[config.mk]
export PLATFORM = ihp-sg13g2
export DESIGN_NAME = uart_loader
export DESIGN_NICKNAME = d
export VERILOG_FILES = /design/src/rtl/uart_loader_pkg.sv /design/src/rtl/uart_loader_tx.sv /design/src/rtl/uart_loader.sv
export SDC_FILE = /design/constraint.sdc
export NUM_CORES = 1
export LEC_CHECK = 0
export ABC_CLOCK_PERIOD_IN_PS = 5800
export BUFFER_PORTS_ARGS = -buffer_cell sg13g2_buf_2
export CORE_ASPECT_RATIO = 2
export CORE_MARGIN = 30
export CORE_UTILIZATION = 30
export DETAILED_ROUTE_END_ITERATION = 12
export SETUP_SLACK_MARGIN = 0.5
export SLEW_MARGIN = 20
export SYNTH_ARGS = -nofsm -noshare
export SYNTH_HDL_FRONTEND = slang
export SYNTH_SLANG_ARGS = --single-unit
export TNS_END_PERCENT = 20
[constraint.sdc]
create_clock -name clk -period 5.8 [get_ports clk]
set_input_delay 0.58 -clock clk [delete_from_list [all_inputs] [get_ports clk]]
set_output_delay 0.58 -clock clk [all_outputs]
set_load 0.01 [all_outputs]
[src/rtl/uart_loader_pkg.sv]
// Shared constants and helpers for the serial bus loader: frame bytes,
// response codes and the receive-deserialiser state type.
package uart_loader_pkg;

  localparam logic [7:0] LDR_SYNC  = 8'hA5;
  localparam logic [7:0] LDR_CMD_W = 8'h57;
  localparam logic [7:0] LDR_CMD_R = 8'h52;
  localparam logic [7:0] LDR_ACK   = 8'h06;
  localparam logic [7:0] LDR_NAK   = 8'h15;

  typedef enum logic [1:0] {
    RX_IDLE,
    RX_START,
    RX_DATA,
    RX_STOP
  } rx_state_e;

  function automatic logic is_cmd(input logic [7:0] b);
    return (b == LDR_CMD_W) || (b == LDR_CMD_R);
  endfunction

endpackage

[src/rtl/uart_loader_tx.sv]
// 8N1 byte serialiser: start bit, 8 data bits LSB first, stop bit, each
// CLK_DIV+1 clocks long. done_o marks the last clock of the stop bit.
module uart_byte_tx #(
  parameter int CLK_DIV = 87
) (
  input  logic       clk,
  input  logic       rst_n,
  input  logic [7:0] data_i,
  input  logic       start_i,
  output logic       tx,
  output logic       done_o
);
  localparam int CW = $clog2(CLK_DIV + 1);

  logic          busy_q, busy_d;
  logic [9:0]    shift_q, shift_d;
  logic [CW-1:0] cnt_q, cnt_d;
  logic [3:0]    bit_q, bit_d;
  logic          bit_end;

  always_ff @(posedge clk or posedge rst_n) begin
    if (rst_n) begin
      busy_q  <= 1'b0;
      shift_q <= '1;
      cnt_q   <= '0;
      bit_q   <= '0;
    end else begin
      busy_q  <= busy_d;
      shift_q <= shift_d;
      cnt_q   <= cnt_d;
      bit_q   <= bit_d;
    end
  end

  always_comb begin
    busy_d  = busy_q;
    shift_d = shift_q;
    cnt_d   = cnt_q;
    bit_d   = bit_q;
    bit_end = busy_q && (cnt_q == CW'(CLK_DIV));
    done_o  = bit_end && (bit_q == 4'd9);
    // Line is forced high whenever idle, so a reset truncates a byte at once.
    tx      = busy_q ? shift_q[0] : 1'b1;
    if (!busy_q) begin
      if (start_i) begin
        busy_d  = 1'b1;
        shift_d = {1'b1, data_i, 1'b0};
        cnt_d   = '0;
        bit_d   = '0;
      end
    end else if (bit_end) begin
      cnt_d   = '0;
      shift_d = {1'b1, shift_q[9:1]};
      bit_d   = bit_q + 4'd1;
      if (bit_q == 4'd9) busy_d = 1'b0;
    end else begin
      cnt_d = cnt_q + CW'(1);
    end
  end

endmodule

[src/rtl/uart_loader.sv]
// Serial-host bus initiator: decodes A5/cmd/addr/data frames from rx,
// issues one 32-bit bus write or read, and answers on tx.
module uart_loader
  import uart_loader_pkg::*;
#(
  parameter int CLK_DIV = 87,
  parameter int TIMEOUT = 100000
) (
  input  logic        clk,
  input  logic        rst_n,
  input  logic        rx,
  output logic        tx,
  output logic [31:0] mem_addr_o,
  output logic [31:0] mem_data_o,
  output logic        mem_w_enable_o,
  output logic        mem_r_enable_o,
  input  logic [31:0] mem_data_i,
  output logic        busy_o
);
  localparam int RW = $clog2(CLK_DIV + 1);
  localparam int TW = $clog2(TIMEOUT + 1);

  typedef enum logic [2:0] {
    S_SYNC, S_CMD, S_ADDR, S_DATA, S_BUS, S_RD, S_RESP, S_NAK
  } state_e;

  // Receive path
  logic          rx_s1_q, rx_s2_q, rx_prev_q;
  rx_state_e     rx_st_q, rx_st_d;
  logic [RW-1:0] rx_cnt_q, rx_cnt_d;
  logic [2:0]    rx_bit_q, rx_bit_d;
  logic [7:0]    rx_sh_q, rx_sh_d;
  logic          rx_valid_q, rx_valid_d;
  logic          rx_ferr_q, rx_ferr_d;

  // Command FSM
  state_e        state_q, state_d;
  logic          is_write_q, is_write_d;
  logic [1:0]    byte_cnt_q, byte_cnt_d;
  logic [31:0]   addr_sh_q, addr_sh_d;
  logic [31:0]   data_sh_q, data_sh_d;
  logic [31:0]   mem_addr_q, mem_addr_d;
  logic [31:0]   mem_data_q, mem_data_d;
  logic [31:0]   rdata_q, rdata_d;
  logic [TW-1:0] to_cnt_q, to_cnt_d;
  logic          tx_active_q, tx_active_d;
  logic          tx_start, tx_done;
  logic [7:0]    tx_byte;
  logic          in_frame;

  always_ff @(posedge clk or posedge rst_n) begin
    if (rst_n) begin
      rx_s1_q    <= 1'b1;
      rx_s2_q    <= 1'b1;
      rx_prev_q  <= 1'b1;
      rx_st_q    <= RX_IDLE;
      rx_cnt_q   <= '0;
      rx_bit_q   <= '0;
      rx_sh_q    <= '0;
      rx_valid_q <= 1'b0;
      rx_ferr_q  <= 1'b0;
    end else begin
      rx_s1_q    <= rx;
      rx_s2_q    <= rx_s1_q;
      rx_prev_q  <= rx_s2_q;
      rx_st_q    <= rx_st_d;
      rx_cnt_q   <= rx_cnt_d;
      rx_bit_q   <= rx_bit_d;
      rx_sh_q    <= rx_sh_d;
      rx_valid_q <= rx_valid_d;
      rx_ferr_q  <= rx_ferr_d;
    end
  end

  always_comb begin
    rx_st_d    = rx_st_q;
    rx_cnt_d   = rx_cnt_q;
    rx_bit_d   = rx_bit_q;
    rx_sh_d    = rx_sh_q;
    rx_valid_d = 1'b0;
    rx_ferr_d  = 1'b0;
    case (rx_st_q)
      RX_IDLE: begin
        if (rx_prev_q && !rx_s2_q) begin
          rx_st_d  = RX_START;
          rx_cnt_d = '0;
        end
      end
      RX_START: begin
        // Mid-start re-check rejects glitches shorter than half a bit.
        if (rx_cnt_q == RW'(CLK_DIV / 2)) begin
          rx_cnt_d = '0;
          rx_bit_d = '0;
          rx_st_d  = rx_s2_q ? RX_IDLE : RX_DATA;
        end else begin
          rx_cnt_d = rx_cnt_q + RW'(1);
        end
      end
      RX_DATA: begin
        if (rx_cnt_q == RW'(CLK_DIV)) begin
          rx_cnt_d = '0;
          rx_sh_d  = {rx_s2_q, rx_sh_q[7:1]};
          rx_bit_d = rx_bit_q + 3'd1;
          if (rx_bit_q == 3'd7) rx_st_d = RX_STOP;
        end else begin
          rx_cnt_d = rx_cnt_q + RW'(1);
        end
      end
      default: begin
        if (rx_cnt_q == RW'(CLK_DIV)) begin
          rx_st_d    = RX_IDLE;
          rx_valid_d = rx_s2_q;
          rx_ferr_d  = !rx_s2_q;
        end else begin
          rx_cnt_d = rx_cnt_q + RW'(1);
        end
      end
    endcase
  end

  always_ff @(posedge clk or posedge rst_n) begin
    if (rst_n) begin
      state_q     <= S_SYNC;
      is_write_q  <= 1'b0;
      byte_cnt_q  <= '0;
      addr_sh_q   <= '0;
      data_sh_q   <= '0;
      mem_addr_q  <= '0;
      mem_data_q  <= '0;
      rdata_q     <= '0;
      to_cnt_q    <= '0;
      tx_active_q <= 1'b0;
    end else begin
      state_q     <= state_d;
      is_write_q  <= is_write_d;
      byte_cnt_q  <= byte_cnt_d;
      addr_sh_q   <= addr_sh_d;
      data_sh_q   <= data_sh_d;
      mem_addr_q  <= mem_addr_d;
      mem_data_q  <= mem_data_d;
      rdata_q     <= rdata_d;
      to_cnt_q    <= to_cnt_d;
      tx_active_q <= tx_active_d;
    end
  end

  assign in_frame   = (state_q == S_CMD) || (state_q == S_ADDR) || (state_q == S_DATA);
  assign busy_o     = (state_q != S_SYNC);
  assign mem_addr_o = mem_addr_q;
  assign mem_data_o = mem_data_q;

  always_comb begin
    state_d        = state_q;
    is_write_d     = is_write_q;
    byte_cnt_d     = byte_cnt_q;
    addr_sh_d      = addr_sh_q;
    data_sh_d      = data_sh_q;
    mem_addr_d     = mem_addr_q;
    mem_data_d     = mem_data_q;
    rdata_d        = rdata_q;
    to_cnt_d       = '0;
    tx_active_d    = tx_active_q;
    tx_start       = 1'b0;
    tx_byte        = LDR_NAK;
    mem_w_enable_o = 1'b0;
    mem_r_enable_o = 1'b0;
    if (in_frame) to_cnt_d = rx_valid_q ? '0 : to_cnt_q + TW'(1);

    case (state_q)
      S_SYNC: begin
        byte_cnt_d = '0;
        if (rx_valid_q && rx_sh_q == LDR_SYNC) state_d = S_CMD;
      end
      S_CMD, S_ADDR, S_DATA: begin
        if (rx_valid_q) begin
          if (state_q == S_CMD) begin
            byte_cnt_d = '0;
            is_write_d = (rx_sh_q == LDR_CMD_W);
            state_d    = is_cmd(rx_sh_q) ? S_ADDR : S_NAK;
          end else begin
            byte_cnt_d = byte_cnt_q + 2'd1;
            if (state_q == S_ADDR) addr_sh_d = {rx_sh_q, addr_sh_q[31:8]};
            else                   data_sh_d = {rx_sh_q, data_sh_q[31:8]};
            // Bus outputs only change when a complete frame commits.
            if (byte_cnt_q == 2'd3) begin
              if (state_q == S_ADDR && is_write_q) begin
                state_d = S_DATA;
              end else begin
                state_d    = S_BUS;
                mem_addr_d = addr_sh_d;
                if (is_write_q) mem_data_d = data_sh_d;
              end
            end
          end
        end else if (rx_ferr_q || to_cnt_q >= TW'(TIMEOUT - 1)) begin
          state_d = S_SYNC;
        end
      end
      S_BUS: begin
        mem_w_enable_o = is_write_q;
        mem_r_enable_o = !is_write_q;
        byte_cnt_d     = '0;
        state_d        = is_write_q ? S_RESP : S_RD;
      end
      S_RD: begin
        rdata_d = mem_data_i;
        state_d = S_RESP;
      end
      S_RESP: begin
        tx_byte  = is_write_q ? LDR_ACK : rdata_q[{byte_cnt_q, 3'b000} +: 8];
        tx_start = !tx_active_q;
        if (tx_done) begin
          if (is_write_q || byte_cnt_q == 2'd3) begin
            state_d    = S_SYNC;
            byte_cnt_d = '0;
          end else begin
            byte_cnt_d = byte_cnt_q + 2'd1;
          end
        end
      end
      default: begin
        tx_start = !tx_active_q;
        if (tx_done) state_d = S_SYNC;
      end
    endcase

    if (tx_start)     tx_active_d = 1'b1;
    else if (tx_done) tx_active_d = 1'b0;
  end

  uart_byte_tx #(.CLK_DIV(CLK_DIV)) u_tx (
    .clk    (clk),
    .rst_n  (rst_n),
    .data_i (tx_byte),
    .start_i(tx_start),
    .tx     (tx),
    .done_o (tx_done)
  );

endmodule

# Word level (Yosys, flattened, before mapping)

Cells that the tools add are included.

Flip-flop bits (word level): 231
Input bits: 35
Output and inout port bits: 68
Logic and storage cells: 160

$add $sub $neg: 6
$lt $le $gt $ge: 1
Eq/ne operators: 29
Shift operators: 1
Mux-type cells: 61
Bitwise logic cells: 2
Reductions and logical operators: 37

Operators by type and width:

| cell                                           | count |
|---|---|
| 2-to-1 mux 32 bit                              | 2 |
| 2-to-1 mux 7 bit                               | 7 |
| 2-to-1 mux 3 bit                               | 12 |
| 2-to-1 mux 17 bit                              | 2 |
| variable part select 32 x 6 -> 8 bit           | 1 |
| 2-to-1 mux 10 bit                              | 3 |
| 2-to-1 mux 2 bit                               | 11 |
| case mux 7 bit (3 select lines)                | 1 |
| != test 2 bit (second input constant)          | 9 |
| adder 17 x 1 -> 17 bit (second input constant) | 1 |
| >= comparator 17 bit (second input constant)   | 1 |
| == test 8 x 7 -> 1 bit (second input constant) | 2 |
| 2-to-1 mux 8 bit                               | 2 |
| case mux 3 bit (5 select lines)                | 1 |
| adder 7 x 1 -> 7 bit (second input constant)   | 2 |
| == test 7 bit (second input constant)          | 2 |
| 2-to-1 mux 1 bit                               | 14 |
| == test 3 bit (second input constant)          | 4 |
| 2-to-1 mux 4 bit                               | 3 |
| case mux 2 bit (3 select lines)                | 2 |
| AND reduction 3 bit                            | 4 |
| AND reduction 6 bit                            | 2 |
| AND reduction 5 bit                            | 2 |
| nonzero test 3 bit                             | 3 |
| 26 further kinds                               | 44 |

# Depth between registers and ports, before layout

Gate-level depths: netlist of the first run.

Depth in word-level cells: 7
Depth in mapped cells: 9
Mapped depth without buffers: 5

# Hierarchy

Synthesis of the first run repeated with hierarchy kept, for this count alone.

Cell total of the unflattened synthesis: 856
Area, all modules: 18,301.8 sq um

By module, submodules not included:

| module       | instances | cells an instance | area each (sq um) | sequential area each (sq um) |
|---|---|---|---|---|
| uart_loader  | 1         | 749               | 16,360.4          | 9,846.7 |
| uart_byte_tx | 1         | 107               | 1,941.4           | 1,028.8 |

# Least setup slack after synthesis of the first run

Ideal clock, no wire load.

Path type: register to output
Start point: register state_q[2]
End point: output mem_r_enable_o
Arrival: 656 ps
Required time: 5,220 ps
Slack: 4,564 ps
Cell stages (with the launch flop): 5
Path buffers: 2
Path through: dfrbpq_1 buf_2 buf_2 inv_1 nor4_1

Cells in the longest elaborated chain, start to end: 2

Ends and longest elaborated chain:

| what                   | RTL line           | RTL |
|---|---|---|
| from (decl)            | uart_loader.sv:37  | `state_e state_q, state_d;` |
| from (signal assigned) | uart_loader.sv:134 | `state_q <= state_d;` |
| == test 3 bit          | uart_loader.sv:169 | `case (state_q)` |
| 2-to-1 mux 1 bit       | uart_loader.sv:169 |  |
| to (decl)              | uart_loader.sv:16  | `output logic mem_r_enable_o,` |

Every way passes these cells.

# Final worst setup path of the first run

Start point: register rx_valid_q
End point: register mem_data_q[10] (netlist: mem_data_o[10])

Cells in the longest elaborated chain, start to end: 1

Ends and longest elaborated chain:

| what                          | RTL line           | RTL |
|---|---|---|
| from (decl)                   | uart_loader.sv:33  | `logic rx_valid_q, rx_valid_d;` |
| from (signal assigned)        | uart_loader.sv:70  | `rx_valid_q <= rx_valid_d;` |
| AND reduction 6 bit (no line) | -                  |  |
| to (signal assigned)          | uart_loader.sv:140 | `mem_data_q <= mem_data_d;` |
| to (decl)                     | uart_loader.sv:43  | `logic [31:0] mem_data_q, mem_data_d;` |

Every way passes these cells.
A chain may end at the register's enable or synchronous reset.

==> results of run 1 <==
## layout make-up
type	instances	area, sq um	share of cell area, %
clock inverters	1	7.26	0.0324
multi-input cells	664	7350	32.8
inverters	32	176	0.787
flip-flops and latches	230	11300	50.4
clock buffers	41	1860	8.31
repair buffers	211	1720	7.67
## metal layers
layer   vias up  wire, um  GRT usage, %
Metal1     4017         -             -
Metal2     3640     21500          13.3
Metal3      157     14900          6.67
Metal4        2       735             0
Metal5        -         3             0
## how the worst max path moves through the flow
stage                                       to  slack, ns  cells after the start
floorplan             addr_sh_q[0]$_DFFE_PP0P_       1.12                      1
global placement    mem_data_o[24]$_DFFE_PP0P_       3.49                     10
detailed placement   mem_data_o[9]$_DFFE_PP0P_       3.41                     10
CTS                 mem_data_o[10]$_DFFE_PP0P_       3.41                     10
global route        mem_data_o[10]$_DFFE_PP0P_       3.16                     10
finish              mem_data_o[10]$_DFFE_PP0P_       3.41                     10
## metrics by stage
stage / hold slack [ns] / total power, uW
finish: 0.191 / 3850
global route: 0.199 / 3940
CTS: 0.192 / 3870
detailed placement: 0.185 / 2350
global placement: 0.192 / 2350
floorplan: 0.184 / 2360
## flip-flops by register name (all words and copies together) (netlist names)
signal        flops
rx_sh_q           8
u_tx.busy_q       1
byte_cnt_q        2
mem_addr_o       32
mem_data_o       32
data_sh_q        32
rx_prev_q         1
addr_sh_q        32
u_tx.shift_q      9
rx_s1_q           1
rdata_q          32
to_cnt_q         17
rx_s2_q           1
rx_ferr_q         1
u_tx.bit_q        4
rx_st_q           2
rx_cnt_q          7
rx_bit_q          3
tx_active_q       1
is_write_q        1
rx_valid_q        1
u_tx.cnt_q        7
state_q           3
## worst register-to-register path, stage by stage (launching register included)
cell      delay [ns]
dfrbpq_1        0.22
nand2_1         0.13
nor3_1          0.56
and4_1          0.36
buf_1           0.16
buf_1           0.16
buf_1           0.18
buf_1           0.18
buf_1           0.18
nor2_1          0.06
a21oi_1         0.07
## cells by family after synthesis
group,count (synthesis)
AOI/OAI and AO/OA,214
muxes,118
buffers and inverters,121
DFF,230
and+or+nand+nor,313
xor gates and xnor gates,19
## power groups by stage
stage               Combinational [uW]  Sequential (uW)  Clock [uW]
floorplan                          121             2240           0
global placement                   112             2230           0
detailed placement                 117             2230           0
CTS                                117             2220        1530
global route                       130             2220        1590
finish                             116             2220        1520
## layout by cell type (no fill, tap or decap), types with 12 or more instances in the layout
master    instances
buf_2           102
buf_1           109
o21ai_1          35
mux2_1           99
nor3_1           18
nor2b_1          12
nand3_1          15
inv_1            31
nand4_1          15
a21oi_1         150
nand2_1          31
dfrbpq_1        230
nor2_1          110
and2_1           77
buf_16           41
a21o_1           12
==> impl_metrics.tcl, run 1 <==
set metrics [dict create \
    die_x_um 241 \
    cpMaxStageDelayCell "nor3_1" \
    chipHeight_um 422 \
    dp_slack_ns 3.41 \
    gp_congestion 0.518 \
    tap_cells 0 \
    drt_iter0_drc 448 \
    syn_to_final_growth_pct 14.0 \
    p_sw_share_pct 15.1 \
    wirelength_um 37200 \
    drc_errors 0 \
    skew_ns 0.0187 \
    cp.arrival_ns 2.52 \
    ant_nets 0 \
    final_area_sq_mm 0.0224 \
    r2r_cells 10 \
    muxShareOfSynthArea_pct 11.8 \
    hp-class "reg2reg" \
    grt_pass1_vias 7871 \
    rsz0062_at_grt "false" \
    ioPinCount 103 \
    crit_chain "nand2_1, nor3_1, and4_1, buf_1, buf_1, buf_1, buf_1, buf_1, nor2_1, a21oi_1" \
    crit_path_max_incr_delay_ns 0.56 \
    endpoint_kind "flip-flop" \
    crit_required_ns 5.93 \
    synth_comb_area_leader "simple AND/OR/NAND/NOR gates" \
    cts.repair.resized 0 \
    grt_max_degree 9 \
    antenna_found_initial 0 \
    start_util_pct 30.3 \
    core_area_sq_mm 0.0648 \
    synth_commonest_cells "230 x dfrbpq_1, 150 x a21oi_1, 110 x nor2_1, 99 x mux2_1, 77 x and2_1" \
    critPathLaunch "rx_valid_q$_DFF_PP0_" \
    synthXorXnorAreaFrac_pct 1.41 \
    cts_buffer_depth 3 \
    n_antenna_cell 0 \
    slew_headroom_pct 72.4 \
    placed_cells 1137 \
    cts_htree_levels 3 \
    cts.sinks 230 \
    final_cells 1179 \
    cts_tree "done" \
    fillerInstances 4082 \
    cts_buffers 38 \
    hold_violations 0 \
    fin_crit_ns 2.39 \
    synth-seq-cells 230 \
    yosysWarnings 1 \
    seqPwrFrac_pct 57.6 \
    route.vias.total 7816 \
    yosysSeqAreaShare_pct 57.4 \
    io_buffers 102 \
    grtUsageTotal_pct 4.82 \
    grt_pass1_wl_um 56400 \
    placed_area_sq_mm 0.0205 \
    critPathTopFamily "simple AND/OR/NAND/NOR gates" \
    yosysTopAreaCell "dfrbpq_1" \
    whs_path_depth 0 \
    grt_overflow 0 \
    cellLeakagePower_uw 2.79 \
    post-cts-setup-buffers 0 \
    hold_start "rx_s1_q$_DFF_PP1_" \
    synth_area_leaders "dfrbpq_1 57%, mux2_1 9.2%, a21oi_1 6.9%" \
    clkTransAtPathRegs_ns 0.02 \
    wl_per_cell_um 31.5 \
    power.density_mw_per_mm2 172 \
    reg2reg_slack_ns 3.41 \
    setup_tns_ns 0 \
    setup_ws_ns 3.41 \
    p_comb_share_pct 3.0 \
    critPathKind "reg2reg" \
    finalSetupViolCount 0 \
    drive_gt1_share_pct 13.4 \
    synth.distinct_cells 34 \
    cp_max_fo 8 \
    cap_violations 0 \
    synth_top_flop_cell "dfrbpq_1" \
    min_to "rx_s2_q$_DFF_PP1_" \
    drv_fanout 0 \
    status "finished clean" \
    drv_slew 0 \
    synth_top_area_share_pct 57.4 \
    clock_latency_ns 0.27 \
    synth_simple_gate_area_share_pct 13.8 \
    post_synth.cell_area_avg_sq_um 19.3 \
    finalCritPeriodShare_pct 41.2 \
    utilization_pct 34.5 \
    reg2reg_to "mem_data_o[10]$_DFFE_PP0P_" \
    design.die.area_sq_mm 0.102 \
    dp.final_hpwl_um 28800 \
    final_nets 1212 \
    postCtsHoldBufs 0 \
    power.switching_uw 581 \
    syn_inst 1015 \
    synthMostInstantiatedCell "dfrbpq_1" \
    syn-num-nets 1050 \
    cts-root-buf "buf_16" \
    max-vdd-ir-drop_mv 2.06 \
    worstSetupStartpointType "flip-flop" \
    synth_compound_area_share_pct 10.5 \
    worst_path_most_repeated_cell "buf_1" \
    p_clk_share_pct 39.4 \
    vias_per_cell 6.63 \
    worst_slew_pin_slew_ns 0.692 \
    path_buf_inv 5 \
    internal_power_uw 3270 \
    synth_area_sq_mm 0.0196 \
    detail_route.first_pass.iterations 4 \
    r2r_start "rx_valid_q$_DFF_PP0_" \
    row_count 95 \
    max_clock_freq_mhz 418 \
]
No activity file was read; power rests on OpenSTA's default activity.
==> run 2: changes to the inputs <==
- ABC_CLOCK_PERIOD_IN_PS: 5800 -> 2300
- clock period: 5.8 -> 2.3 ns (I/O delays scaled with it)
==> impl_metrics.tcl, run 2 (synthesized netlist as in run 1, its figures left out) <==
set metrics [dict create \
    status "finished clean" \
    core_area_sq_mm 0.0648 \
    grt_overflow 0 \
    fillerInstances 4082 \
    wl_per_cell_um 30.5 \
    n_antenna_cell 0 \
    grtUsageTotal_pct 4.75 \
    ant_nets 0 \
    cts_tree "done" \
    critPathLaunch "state_q[1]$_DFFE_PP0P_" \
    syn_to_final_growth_pct 14.5 \
    dp.final_hpwl_um 28200 \
    route.vias.total 7573 \
    die_x_um 241 \
    wirelength_um 36300 \
    crit_required_ns 2.44 \
    post-cts-setup-buffers 0 \
    max-vdd-ir-drop_mv 4.25 \
    fin_crit_ns 1.59 \
    hold_start "rx" \
    cts_buffers 38 \
    cts_buffer_depth 3 \
    drt_iter0_drc 344 \
    skew_ns 0.00897 \
    cts.sinks 230 \
    use_metal4_pct 0.0341 \
    cp_max_fo 8 \
    ioPinCount 103 \
    rsz0062_at_grt "false" \
    gp_congestion 0.513 \
    holdWs_ns 0.0948 \
    hp-class "in2reg" \
    critPathKind "reg2reg" \
    antenna_found_initial 0 \
    design.die.area_sq_mm 0.102 \
    clkTransAtPathRegs_ns 0.02 \
    worstSetupStartpointType "flip-flop" \
    endpoint_kind "flip-flop" \
    busiest_layer "Metal2" \
    hold_violations 0 \
    finalSetupViolCount 0 \
    row_count 95 \
    start_util_pct 30.3 \
    power.density_mw_per_mm2 432 \
    grtUsagemetal2_pct 12.9 \
    r2r_start "state_q[1]$_DFFE_PP0P_" \
    worst_slew_pin_slew_ns 0.459 \
    grtUsagemetal3_pct 6.76 \
    io_buffers 102 \
    final_nets 1223 \
    slew_headroom_pct 81.7 \
    cp.arrival_ns 1.73 \
    cap_violations 0 \
    regArea_sq_mm 0.0113 \
    drv_slew 0 \
    tap_cells 0 \
    final_cell_mix "230 x dfrbpq_1, 150 x a21oi_1, 114 x buf_1" \
    grt_pass1_wl_um 55700 \
    chipHeight_um 422 \
    drive_gt1_share_pct 13.9 \
    multi_input_area_sq_mm 0.00735 \
    cts_htree_levels 3 \
    clock_latency_ns 0.26 \
    drc_errors 0 \
    layout_commonest_cell "dfrbpq_1" \
    cellLeakagePower_uw 2.78 \
    setup_tns_ns 0 \
    finalCritPeriodShare_pct 69.2 \
    drv_fanout 0 \
    max_clock_freq_mhz 629 \
    grt_max_degree 9 \
    grt_pass1_vias 7831 \
    cts-root-buf "buf_16" \
    detail_route.first_pass.iterations 4 \
    vias_per_cell 6.36 \
]
## run 2: path summary, 6_finish.rpt
check / end / cells after the start / slack, ns
max: data_sh_q[9]$_DFFE_PP0P_ / 7 / 0.71
max reg2reg: data_sh_q[9]$_DFFE_PP0P_ / 7 / 0.71
min: rx_s1_q$_DFF_PP1_ / 2 / 0.09
min in group asynchronous: data_sh_q[1]$_DFFE_PP0P_ / 2 / 0.21
min reg2reg: rx_s2_q$_DFF_PP1_ / 0 / 0.19
max in group asynchronous: mem_addr_o[9]$_DFFE_PP0P_ / 5 / 1.29
## run 2: final cells by class
type / instances / area share [%]
inverter: 32 / 0.807
timing repair buffer: 222 / 8.04
multi-input combinational: 664 / 32.7
clock inverter: 1 / 0.0323
sequential: 230 / 50.1
clock buffer: 41 / 8.28
## run 2: what timing repair did
item	4_1_cts	5_1_grt
setup endpoints to repair	0	8
gates resized for setup	0	1
hold buffers	0	0
## run 2: report_power, final
part	internal, uW	total, uW	switching [uW]
registers	5530	5600	71.5
logic	121	293	172
clock network	2590	3830	1230
total	8240	9720	1470
## run 2: critical path: stages, from the launching register on
cell and delay (ns):
dfrbpq_1 0.23, nand2_1 0.13, nor3_1 0.19, buf_2 0.20, buf_2 0.15, buf_1 0.19
buf_2 0.19, mux2_1 0.18
## run 2: layer usage
metal	share of wire, %	routed length [um]
Metal2	58	21100
Metal3	40	14500
Metal4	2.1	750
Metal5	0	0
## run 2: metrics by stage
stage	total power [uW]	std cells	util [%]	area, sq um	setup WS (ns)
final	9720	1190	34.7	22500	0.709
after global routing	9960	1190	34.7	22500	0.527
after CTS	9770	1190	34.7	22500	0.588
after detailed placement	5930	1148	31.8	20600	0.606
after global placement	5920	1148	31.8	20600	0.629
after floorplan	5910	1015	-	19600	0.851
==> run 3: changes to the inputs <==
- ABC_CLOCK_PERIOD_IN_PS: 2300 -> 1550
- clock period: 2.3 -> 1.55 ns (I/O delays scaled with it)
==> impl_metrics.tcl, run 3 (synthesized netlist as in run 1, its figures left out) <==
set metrics [dict create \
    n_antenna_cell 0 \
    internal_power_uw 12300 \
    clkTransAtPathRegs_ns 0.03 \
    holdWs_ns 0.0835 \
    dp.final_hpwl_um 28600 \
    drt_iter0_drc 512 \
    drv_slew 0 \
    cts_htree_levels 3 \
    wl_per_cell_um 29.8 \
    wirelength_um 39500 \
    row_count 95 \
    finalSetupViolCount 0 \
    setup_tns_ns 0 \
    cap_violations 0 \
    power.density_mw_per_mm2 577 \
    drc_errors 0 \
    cellLeakagePower_uw 2.67 \
    max_clock_freq_mhz 842 \
    p_sw_share_pct 15.3 \
    wl_metal2_um 23200 \
    grt_overflow 0 \
    p_comb_share_pct 4.0 \
    grt_pass1_wl_um 59200 \
    grt_max_degree 9 \
    cts.sinks 230 \
    clock_latency_ns 0.27 \
    tap_cells 0 \
    metal4WireLength_um 1100 \
    slew_headroom_pct 89.1 \
    critPathKind "reg2reg" \
    cts_tree "done" \
    multi_input_area_sq_mm 0.00760 \
    status "finished clean" \
    design.die.area_sq_mm 0.102 \
    die_x_um 241 \
    power.switching_uw 2240 \
    finalCritPeriodShare_pct 76.6 \
    cts_buffers 38 \
    final_nets 1361 \
    endpoint_kind "flip-flop" \
    max-vdd-ir-drop_mv 9.50 \
    antenna_found_initial 0 \
    grtUsageTotal_pct 5.05 \
    syn_to_final_growth_pct 28.7 \
    hp-class "in2reg" \
    hold_violations 0 \
    detail_route.first_pass.iterations 4 \
    setup_ws_ns 0.362 \
    drv_fanout 0 \
    final_cell_mix "210 x dfrbpq_1, 141 x buf_1, 138 x buf_2" \
    seqPwrFrac_pct 56.9 \
    ioPinCount 103 \
    fin_crit_ns 1.19 \
    layout_commonest_cell "dfrbpq_1" \
    drive_gt1_share_pct 24.8 \
    start_util_pct 30.3 \
    p_clk_share_pct 39.0 \
    cp.arrival_ns 1.34 \
    route.vias.total 8285 \
    crit_required_ns 1.70 \
    chipHeight_um 422 \
    grt_pass1_vias 8180 \
    rsz0062_at_grt "true" \
    gp_congestion 0.512 \
    skew_ns 0.0150 \
    wl_metal3_um 15200 \
    regArea_sq_mm 0.0113 \
    vias_per_cell 6.24 \
    core_area_sq_mm 0.0648 \
    ant_nets 0 \
    cts_buffer_depth 3 \
    worstSetupStartpointType "flip-flop" \
    io_buffers 102 \
    cts-root-buf "buf_16" \
    worst_slew_pin_slew_ns 0.272 \
    fillerInstances 3921 \
    cp_max_fo 8 \
    power_uw 14600 \
    dp_slack_ns 0.102 \
]
[run 3: through the flow]
step | cell area, sq um | cells | util (%)
2_1_floorplan | 19600 | 1015 | -
3_3_place_gp | 21000 | 1177 | 32.4
3_5_place_dp | 21000 | 1177 | 32.4
4_1_cts | 24100 | 1276 | 37.1
5_1_grt | 25300 | 1328 | 39.0
6_report | 25300 | 1328 | 39.0
[run 3: area by class of cell]
type,instances,area share (%)
clock buffer,41,7.36
clock inverter,1,0.0287
inverter,32,0.826
multi-input combinational,664,30.1
sequential,230,44.7
timing repair buffer,360,17.0
[run 3: worst paths after layout]
path,from,end,slack (ns),cells past startpoint
max,rx_sh_q[4]$_DFFE_PP0P_,state_q[0]$_DFFE_PP0P_,0.36,5
min,mem_data_i[17],rdata_q[17]$_DFFE_PP0P_,0.08,2
max reg2reg,rx_sh_q[4]$_DFFE_PP0P_,state_q[0]$_DFFE_PP0P_,0.36,5
min reg2reg,rx_s1_q$_DFF_PP1_,rx_s2_q$_DFF_PP1_,0.20,0
max in group asynchronous,rst_n,data_sh_q[1]$_DFFE_PP0P_,0.86,5
min in group asynchronous,rst_n,to_cnt_q[2]$_DFF_PP0_,0.30,3
[run 3: what timing repair did]
action / in CTS / in global routing
resized for setup: 124 / 86
setup buffers: 56 / 29
hold endpoints to repair: 1 / 23
cloned: 0 / 0
endpoints found under the setup margin: 213 / 218
pin swaps: 33 / 38
hold buffers: 1 / 23
[run 3: routing by layer]
metal	part of all wire [%]	global-route usage, %
Metal5	0	0
Metal4	2.8	0.0640
Metal3	39	6.87
Metal2	59	14.1
[run 3: critical path, stage by stage, from the launching register on]
cell	delay, ns
dfrbpq_2	0.24
nor3_1	0.13
nand4_1	0.19
a221oi_1	0.24
nand3_1	0.13
mux2_1	0.16
[run 3: power groups by stage]
stage / sequential (uW) / clock [uW] / combinational (uW)
floorplan: 8300 / 0 / 451
global placement: 8350 / 0 / 439
detailed placement: 8360 / 0 / 456
CTS: 8290 / 5770 / 537
global route: 8300 / 5970 / 656
finish: 8290 / 5680 / 589
